==> config.mk <==
export PLATFORM = ihp-sg13g2
export DESIGN_NAME = filter_out_buffer
export DESIGN_NICKNAME = d
export VERILOG_FILES = /design/src/rtl/filter_out_pkg.sv /design/src/rtl/out_fifo_mem.sv /design/src/rtl/filter_out_buffer.sv
export SDC_FILE = /design/constraint.sdc
export NUM_CORES = 1
export LEC_CHECK = 0
export ABC_AREA = 1
export BUFFER_PORTS_ARGS = -buffer_cell sg13g2_buf_1
export CORE_ASPECT_RATIO = 1.75
export CORE_MARGIN = 35
export CORE_UTILIZATION = 50
export DETAILED_ROUTE_END_ITERATION = 16
export PLACE_DENSITY = 0.71
export SYNTH_ARGS = -nofsm -noshare
export SYNTH_HDL_FRONTEND = slang
export SYNTH_SLANG_ARGS = --single-unit
==> constraint.sdc <==
create_clock -name clk -period 1.9 [get_ports clk]
set_clock_uncertainty 0.2 [all_clocks]
set_input_delay 0.38 -clock clk [delete_from_list [all_inputs] [get_ports clk]]
set_output_delay 0.38 -clock clk [all_outputs]
set_load 0.005 [all_outputs]
==> src/rtl/filter_out_pkg.sv <==
// Shared constants for the filter output buffer.
package filter_out_pkg;

  localparam int DEFAULT_DEPTH = 8;
  localparam int DATA_W        = 8;
  localparam int DROP_CNT_W    = 8;
  localparam logic [DROP_CNT_W-1:0] DROP_CNT_MAX = 8'd255;

  function automatic logic [DROP_CNT_W-1:0] sat_inc(input logic [DROP_CNT_W-1:0] value);
    if (value == DROP_CNT_MAX) begin
      return DROP_CNT_MAX;
    end else begin
      return value + 8'd1;
    end
  endfunction

endpackage

==> src/rtl/out_fifo_mem.sv <==
// DEPTH x DATA_W register array: synchronous write, asynchronous read, no reset.
module out_fifo_mem
  import filter_out_pkg::*;
#(
  parameter int DEPTH = DEFAULT_DEPTH,
  localparam int AW   = $clog2(DEPTH)
) (
  input  logic              clk,
  input  logic              we,
  input  logic [AW-1:0]     waddr,
  input  logic [DATA_W-1:0] wdata,
  input  logic [AW-1:0]     raddr,
  output logic [DATA_W-1:0] rdata
);

  logic [DATA_W-1:0] mem [DEPTH];

  always_ff @(posedge clk) begin
    if (we) begin
      mem[waddr] <= wdata;
    end
  end

  assign rdata = mem[raddr];

endmodule

==> src/rtl/filter_out_buffer.sv <==
// Show-ahead output FIFO behind the filter with overflow detection.
// Optional drop counter enabled by FILTER_OUT_BUF_DROP_CNT_EN.
module filter_out_buffer
  import filter_out_pkg::*;
#(
  parameter int DEPTH = DEFAULT_DEPTH,
  localparam int AW   = $clog2(DEPTH)
) (
  input  logic                  clk,
  input  logic                  reset,
  input  logic                  in_valid,
  input  logic [DATA_W-1:0]     in_data,
  input  logic                  flush,
  input  logic                  clr_stat,
  output logic                  out_valid,
  input  logic                  out_ready,
  output logic [DATA_W-1:0]     out_data,
  output logic [AW:0]           count,
  output logic                  full,
  output logic                  overflow,
  output logic [DROP_CNT_W-1:0] drop_cnt
);

  localparam logic [AW:0] DEPTH_C = (AW+1)'(DEPTH);

  logic [AW-1:0]     wptr;
  logic [AW-1:0]     rptr;
  logic [AW:0]       count_next;
  logic [DATA_W-1:0] rdata;
  logic              push;
  logic              pop;
  logic              drop;

  assign out_valid = (count != {(AW+1){1'b0}});
  assign pop       = out_valid & out_ready;
  assign push      = in_valid & (~full | pop);
  // A sample lost to flush is discarded silently, not counted as a drop.
  assign drop      = in_valid & full & ~pop & ~flush;

  out_fifo_mem #(.DEPTH(DEPTH)) u_mem (
    .clk   (clk),
    .we    (push & ~flush),
    .waddr (wptr),
    .wdata (in_data),
    .raddr (rptr),
    .rdata (rdata)
  );

  assign out_data = out_valid ? rdata : {DATA_W{1'b0}};

  always_comb begin
    count_next = count;
    if (flush) begin
      count_next = {(AW+1){1'b0}};
    end else begin
      case ({push, pop})
        2'b10:   count_next = count + {{AW{1'b0}}, 1'b1};
        2'b01:   count_next = count - {{AW{1'b0}}, 1'b1};
        default: count_next = count;
      endcase
    end
  end

  always_ff @(posedge clk) begin
    if (reset) begin
      wptr  <= {AW{1'b0}};
      rptr  <= {AW{1'b0}};
      count <= {(AW+1){1'b0}};
      full  <= 1'b0;
    end else if (flush) begin
      wptr  <= {AW{1'b0}};
      rptr  <= {AW{1'b0}};
      count <= {(AW+1){1'b0}};
      full  <= 1'b0;
    end else begin
      if (push) begin
        wptr <= wptr + {{(AW-1){1'b0}}, 1'b1};
      end
      if (pop) begin
        rptr <= rptr + {{(AW-1){1'b0}}, 1'b1};
      end
      count <= count_next;
      full  <= (count_next == DEPTH_C);
    end
  end

  // A drop in the same cycle as clr_stat wins over the clear.
  always_ff @(posedge clk) begin
    if (reset) begin
      overflow <= 1'b0;
    end else if (drop) begin
      overflow <= 1'b1;
    end else if (clr_stat) begin
      overflow <= 1'b0;
    end
  end

`ifdef FILTER_OUT_BUF_DROP_CNT_EN
  always_ff @(posedge clk) begin
    if (reset) begin
      drop_cnt <= {DROP_CNT_W{1'b0}};
    end else if (drop) begin
      drop_cnt <= clr_stat ? {{(DROP_CNT_W-1){1'b0}}, 1'b1} : sat_inc(drop_cnt);
    end else if (clr_stat) begin
      drop_cnt <= {DROP_CNT_W{1'b0}};
    end
  end
`else
  assign drop_cnt = {DROP_CNT_W{1'b0}};
`endif

endmodule
# --- Word level (Yosys, flattened, before mapping) ---
# Memory sizes are Yosys's and may differ from the RTL's. A register that Yosys moved wholly into a read port is not among the register bits.
# Index checks and enable logic that the tools add are counted.
op_classes:
  addsub: 4
  eq_ne: 3
  muxes: 9
  n_bitwise: 10
  n_reduce_logical: 3
op_table:
  columns: ["cell", "n"]
  rows:
  - ["8-bit 2-to-1 mux", 1]
  - ["4-bit case mux with 2 select lines", 1]
  - ["3-bit by 1-bit adder with 3-bit output, second input constant", 2]
  - ["1-bit bitwise AND", 6]
  - ["3-bit 2-to-1 mux", 2]
  - ["4-bit by 1-bit adder with 4-bit output, second input constant", 1]
  - ["4-bit == test, second input constant", 1]
  - ["1-bit 2-to-1 mux", 4]
  - ["4-bit 2-to-1 mux", 1]
  - ["4-bit nonzero test", 1]
  - ["4-bit by 1-bit subtractor with 4-bit output, second input constant", 1]
  - ["1-bit NOT", 3]
  - ["2-bit by 1-bit == test with 1-bit output, second input constant", 1]
  - ["2-bit == test, second input constant", 1]
  - ["2-bit nonzero test", 1]
  - ["2-bit OR reduction", 1]
  - ["1-bit OR", 1]
totals:
  ff_bits: 12
  ram_bits: 64
  inputBits: 14
  word_cells: 35
  memories: 1
memory_table:
  columns: ["name", "depth", "width", "rd", "rd_ports_with_merged_regs", "wr", "line_no", "rtl"]
  rows:
  - ["u_mem.mem", 8, 8, 1, 1, 1, "out_fifo_mem.sv:16", "logic [DATA_W-1:0] mem [DEPTH];"]

# --- Depth between registers and ports, before layout ---
# Gate-level depths: netlist (run 1).
depth:
  ltp_word: 8
  ltp_mapped: 11
  ltp_nobuf: 11

# --- Hierarchy ---
# From an unflattened synthesis (run 1), not the netlist that was laid out.
hier_totals:
  hier_cells: 537
  area_unflattened_um2: 7500.7
by_module_without_submodules:
  columns: ["mod", "instances", "cells_each", "area_per_inst_um2"]
  rows:
  - ["out_fifo_mem", 1, 423, 6054.7]
  - ["filter_out_buffer", 1, 114, 1446.1]

# --- Worst setup path after synthesis (run 1) ---
# No wires, ideal clock.
synth_timing:
  path_type: "register to output"
  startpoint: "register with a tool-made name"
  endpoint: "output out_data[5]"
  t_arrival_ns: 0.845
  required_ns: 1.320
  path_slack_ns: 0.475
  stages_incl_launch_ff: 9
  n_path_buf: 2
  cell_sequence: "dfrbpq_1 > buf_1 > inv_1 > buf_1 > a21oi_1 > o21ai_1 > o21ai_1 > o21ai_1 > a21oi_1"
synth_rtl:
  columns: ["item", "line_no", "rtl"]
  rows:
  - ["to (decl)", "filter_out_buffer.sv:17", "output logic [DATA_W-1:0] out_data,"]

==> results of run 1 <==
-- flip-flops by register name (all words and copies together), names as in the netlist, named ones only --
signal,count
count,4
full,1
overflow,1
rptr,3
u_mem.mem,64
wptr,3
-- power breakdown --
group / total (mW) / internal, mW / switching (mW)
Clock: 1.78 / 1.26 / 0.516
Sequential: 2.42 / 2.38 / 0.0366
Combinational: 0.227 / 0.0794 / 0.148
Total: 4.42 / 3.72 / 0.700
-- metal layers --
metal,up-vias,track usage
Metal1,1725,-
Metal2,1465,0.1406
Metal3,77,0.06930
Metal4,0,0
Metal5,-,0
-- logic make-up (layout without fill, tap and decap cells) --
family,count (synthesis),in the layout
XOR/XNOR,1,1
buffers and inverters,78,125
multiplexers,8,8
AO/OA/AOI/OAI,143,143
flip-flops,79,79
other,2,87
AND/OR/NAND/NOR,137,137
-- repair_timing --
action,4_1_cts,5_1_grt
setup endpoints to repair,1,8
pin swaps,0,2
gates resized for setup,1,18
-- worst register-to-register path: stages (launching register included) --
cell and delay [ns]:
dfrbpq_1 0.23, nor2_2 0.08, nand2_2 0.10, nand2_2 0.09
nand2_2 0.04, nand2_2 0.10, nor2_2 0.13, nand4_1 0.28
buf_1 0.20, o21ai_1 0.11
-- cells in the final DEF, fill, tap and decap left out, types with 3 or more instances in the layout --
| master | n |
|---|---|
| a21oi_1 | 35 |
| nand2_1 | 79 |
| tiehi | 79 |
| nor2_1 | 15 |
| nor2_2 | 3 |
| inv_1 | 44 |
| nand2_2 | 6 |
| nand3_1 | 10 |
| nor3_1 | 3 |
| buf_4 | 3 |
| nand2b_1 | 9 |
| buf_1 | 48 |
| a22oi_1 | 8 |
| tielo | 8 |
| nand4_1 | 7 |
| buf_8 | 3 |
| mux2_1 | 8 |
| buf_16 | 16 |
| o21ai_1 | 99 |
| dfrbpq_1 | 78 |
| buf_2 | 9 |
-- how the worst min path moves through the flow --
stage                    startpoint              end  slack, ns  depth (start not counted)
CTS                           reset         overflow       0.02                          2
global route                  reset         overflow       0.01                          2
global placement    u_mem.mem[5][3]  u_mem.mem[5][3]       0.08                          2
detailed placement  u_mem.mem[2][0]  u_mem.mem[2][0]       0.08                          2
finish                        reset         overflow       0.04                          2
floorplan           u_mem.mem[5][6]  u_mem.mem[5][6]       0.06                          2
-- through the flow --
| step | total power, mW | setup WS (ns) | cell area (um2) | hold WS (ns) | TNS [ns] |
|---|---|---|---|---|---|
| 3_3_place_gp | 2.651 | 0.2284 | 7802 | 0.07545 | 0 |
| 3_5_place_dp | 2.657 | 0.1687 | 7802 | 0.08188 | 0 |
| 4_1_cts | 4.443 | 0.003081 | 8562 | 0.02025 | 0 |
| 5_1_grt | 4.558 | -0.01713 | 8629 | 0.01049 | -0.01713 |
| 2_1_floorplan | 2.591 | 0.4754 | 7713 | 0.06457 | 0 |
| 6_report | 4.422 | 0.07250 | 8629 | 0.03595 | 0 |
-- layout make-up --
class | count | area, um2
Clock inverter | 1 | 5.443
Clock buffer | 17 | 749.3
Tie cell | 87 | 631.4
Fill cell | 706 | 4942
Inverter | 45 | 252.2
Multi-Input combinational cell | 289 | 2598
Timing Repair Buffer | 62 | 520.7
Sequential cell | 79 | 3872
==> impl_metrics.yaml, run 1 <==
global_route:
  antenna_found_initial: 0
  grt_pass1_vias: 3109
  grt.total_usage: 0.05046
  gr-total-overflow: 0
  grt_pass1_wl_mm: 20.46
  grt_start_max_net_pins: 17
timing:
  max_freq_ghz: 0.5472
  setup_viol: 0
  period_share: 0.9618
  finalCriticalPeriod_ns: 1.828
  finalMaxSlewViolations: 0
  worst_pin_slew_ns: 0.2820
  drv_fanout: 1
  finalHoldViolations: 0
  relSlewSlack: 0.8875
synth:
  synthTopCellsByCount: "99 x o21ai_1, 79 x dfrbpq_1, 79 x nand2_1"
  synth-seq-cells: 79
  synth_cell_types: 26
  synthMostInstantiatedCell: "o21ai_1"
  yosys-mux-area-fraction: 0.02046
  avgSynthCellArea_um2: 15.84
  yosysTopAreaCell: "dfrbpq_1"
  synth-simple-area-share: 0.1580
  synthTopCellsByArea: "dfrbpq_1 55%, o21ai_1 13%, nand2_1 8.1%, a21oi_1 4.6%, inv_1 3.5%"
  yosysSeqAreaShare: 0.5454
  synth_comb_area_leader: "compound AO/OA/AOI/OAI gates"
  synth_xor_area_frac: 0.002046
  synth_compound_area_frac: 0.1848
  netlist_instances: 448
  syn-cell-area_um2: 7096
  yosys_warnings: 1
  synth_ff_type: "dfrbpq_1"
  synth_top_area_frac: 0.5454
clock_tree:
  clock_sinks: 79
  cts_buffer_depth: 2
  cts.clk_slew.worst_paths_ns: 0.03
  postCtsSetupBuffers: 0
  cts_root_buf: "buf_8"
  worstSkewPairLatency_ns: 0.29
  cts_tree: "built"
  numCtsBuffers: 17
  holdBufCountCts: 0
  htreeDepth: 4
critical_path:
  required_ns: 1.32
  r2r_setup_slack_ns: 0.20
  path_depth: 6
  cp-start-kind: "flip-flop"
  crit_arrival_ns: 1.25
  r2r-start: "count[2]"
  slowest_stage: "dfrbpq_2"
  crit_type: "flip-flop to output port"
  crit_buf_inv: 3
  crit_chain: "buf_8 -> buf_4 -> mux2_1 -> a22oi_1 -> a21oi_2 -> buf_1"
  slowest_delay_ns: 0.22
  r2r_cells: 9
  crit_path_end: "out_data[7]"
  cpLargestDelayFamily: "buffers and inverters"
  worst-path-max-fanout: 8
  end_kind: "output port"
  rr_endpoint: "u_mem.mem[1][6]"
outcome:
  violations: "fanout limit"
  status: "complete, but fails checks"
floorplanning:
  start_util: 0.5229
  rows: 40
  die-area_um2: 36430
  die_w_um: 160.1
  core_region_area_um2: 13570
  nWellTaps: 0
  die_h_um: 227.6
  top_level_ports: 37
power:
  irDropWorstVdd_v: 0.006296
  powerDensity_nw_per_um2: 512.4
  p_leak_nw: 354.4
drt:
  drt_iter0_markers: 182
  drt_pre_antenna_iters: 4
  wl_metal3_mm: 5.189
  avgRoutedWirePerCell_um: 22.89
  route.detailed.drc: 0
  dr_wl_metal4_um: 465
  totalWireLength_mm: 13.28
  highest_layer: "Metal4"
  vias_per_cell: 5.633
  num_vias: 3267
  postRouteAntennaNets: 0
  wirelength_metal2_mm: 7.619
layout:
  antenna_cells: 0
  fin_nets: 595
  final_core_util: 0.6358
  final_cells: 580
  areaGrowthSynthToFinish_pct: 21.61
  drive_gt1_frac: 0.07759
flow_run:
  maxCapViolCount: 0
placement:
  port_buffers: 28
  dp_cells: 562
  dp_hpwl_mm: 10.31
  place_congestion: 0.5172
min_path:
  hp-class: "input port to flip-flop"
Power figures use the tool's default switching activity.
==> inputs of run 2 (changes only) <==
- CELL_PAD_IN_SITES_DETAIL_PLACEMENT: unset -> 2
- CELL_PAD_IN_SITES_GLOBAL_PLACEMENT: unset -> 2
- CORE_UTILIZATION: 50 -> 42
- PLACE_DENSITY: 0.71 -> unset
- PLACE_DENSITY_LB_ADDON: unset -> 0.1
==> run 2 against run 1 <==
  * The flow still finishes with violations (fanout limit)
  * First-iteration DRC count is 6.0% higher
  * Maximum frequency is 1.2% higher
  * Critical endpoint is now out_data[6]
  * Flip-flop and latch count stayed put
  * Final cell count is 1.2% higher
  * Cell area is 1.1% higher
  * Setup slack better by 0.022 ns
  * Combinational power is 5% higher
  * Power is 0.65% higher
  * Hold slack hardly changed
  * Critical path type unchanged
  * Utilization is 10 points lower
  * Sequential power hardly changed
  * Critical path depth is 1 higher
==> impl_metrics.yaml, run 2 (same netlist as run 1, synthesis figures left out) <==
outcome:
  status: "complete, but fails checks"
  violations: "fanout limit"
critical_path:
  crit_type: "flip-flop to output port"
  cp-start-kind: "flip-flop"
  end_kind: "output port"
  crit_chain: "buf_2 -> buf_8 -> buf_1 -> nand2b_1 -> a22oi_1 -> a21oi_1 -> buf_1"
  cpLargestDelayFamily: "buffers and inverters"
  required_ns: 1.32
  worst-path-max-fanout: 8
  slowest_delay_ns: 0.19
  crit_buf_inv: 4
  crit_top_cell: "buf_1"
  slowest_stage: "dfrbpq_2"
  crit_arrival_ns: 1.23
drt:
  route.detailed.drc: 0
  drt_iter0_markers: 193
  avgRoutedWirePerCell_um: 28.33
  num_vias: 3421
  vias_per_cell: 5.828
  totalWireLength_mm: 16.63
  drt_pre_antenna_iters: 4
  postRouteAntennaNets: 0
layout:
  drive_gt1_frac: 0.08177
  final_cells: 587
  areaGrowthSynthToFinish_pct: 22.99
  largest_reg_flops: 64
  antenna_cells: 0
  top_register: "u_mem.mem"
  layout_commonest_cell: "o21ai_1"
  fin_area_um2: 8727
  final_cell_mix: "99 x o21ai_1, 79 x nand2_1, 79 x tiehi"
  num-fill-cells: 1038
  reg_top3: "u_mem.mem x64, count x4"
  fin_nets: 602
placement:
  place_congestion: 0.4949
  port_buffers: 28
  place_area_um2: 7847
  dp_hpwl_mm: 13.21
  pre_cts_ws_ns: 0.09111
  dp_cells: 566
clock_tree:
  cts.clk_slew.worst_paths_ns: 0.03
  worstSkewPairLatency_ns: 0.29
  cts_buffer_depth: 2
  numCtsBuffers: 17
  cts_tree: "built"
  clock_sinks: 79
  cts_root_buf: "buf_8"
  htreeDepth: 4
floorplanning:
  core_region_area_um2: 16290
  nWellTaps: 0
  die_h_um: 242.0
  top_level_ports: 37
  start_util: 0.4357
  rows: 44
  die-area_um2: 40710
  die_w_um: 168.3
timing:
  rsz0062_at_grt: "true"
  max_freq_ghz: 0.5540
  finalWorstSetupSlack_ns: 0.09498
  relSlewSlack: 0.8883
  drv_fanout: 1
  period_share: 0.9500
  finalMaxSlewViolations: 0
  setup_viol: 0
  setup_tns_ns: 0
  worst_pin_slew_ns: 0.2800
  finalHoldViolations: 0
  finalCriticalPeriod_ns: 1.805
global_route:
  grt_pass1_wl_mm: 25.39
  antenna_found_initial: 0
  grt_start_max_net_pins: 17
  gr-total-overflow: 0
  grt_pass1_vias: 3581
  grt.total_usage: 0.05647
power:
  p_leak_nw: 504.2
  powerDensity_nw_per_um2: 510.0
  irDropWorstVdd_v: 0.005908
min_path:
  hp-class: "input port to flip-flop"
flow_run:
  maxCapViolCount: 0
-- run 2: worst reg2reg max path: cells and delay by family (launching register included) --
kind,cells,stage delay [ns]
buffers and inverters,1,0.23
and+or+nand+nor,7,0.78
AOI/OAI and AO/OA,1,0.12
DFF,1,0.26
-- run 2: final timing paths --
kind,startpoint,to,slack [ns],depth (start not counted)
max reg2reg,count[0],u_mem.mem[1][5],0.17,9
max,flip-flop,out_data[6],0.09,7
min,reset,overflow,0.04,2
min reg2reg,u_mem.mem[0][3],u_mem.mem[0][3],0.09,2
-- run 2: routing by layer --
metal,track usage,routed length (um),up-vias
Metal5,0,0,-
Metal1,-,-,1742
Metal2,0.1563,9601,1623
Metal3,0.07743,6454,56
Metal4,0.0009767,576,0
-- run 2: report_power, final --
part | internal [mW] | total [mW] | switching, mW
Combinational | 0.0801 | 0.239 | 0.158
Clock | 1.26 | 1.79 | 0.532
Sequential | 2.38 | 2.42 | 0.0380
-- run 2: timing repair --
item	4_1_cts	5_1_grt
hold buffers	0	0
pin swaps	0	2
endpoints found under the setup margin	7	8
resized for setup	5	17
setup buffers	0	3
-- run 2: metrics by stage --
stage | utilization | power (mW) | hold slack, ns
6_report | 0.5359 | 4.451 | 0.03545
5_1_grt | 0.5359 | 4.575 | 0.02001
4_1_cts | 0.5287 | 4.470 | 0.02023
3_5_place_dp | 0.4818 | 2.670 | 0.08164
3_3_place_gp | 0.4818 | 2.656 | 0.07664
2_1_floorplan | - | 2.591 | 0.06457
-- run 2: layout make-up --
| type | count | area (um2) | area share |
|---|---|---|---|
| clock buffers | 17 | 749.3 | 0.08586 |
| clock inverters | 1 | 5.443 | 0.0006237 |
| inverters | 45 | 248.6 | 0.02848 |
| multi-input cells | 289 | 2598 | 0.2977 |
| flip-flops and latches | 79 | 3872 | 0.4437 |
| tie cells | 87 | 631.4 | 0.07235 |
| repair buffers | 69 | 622.3 | 0.07131 |
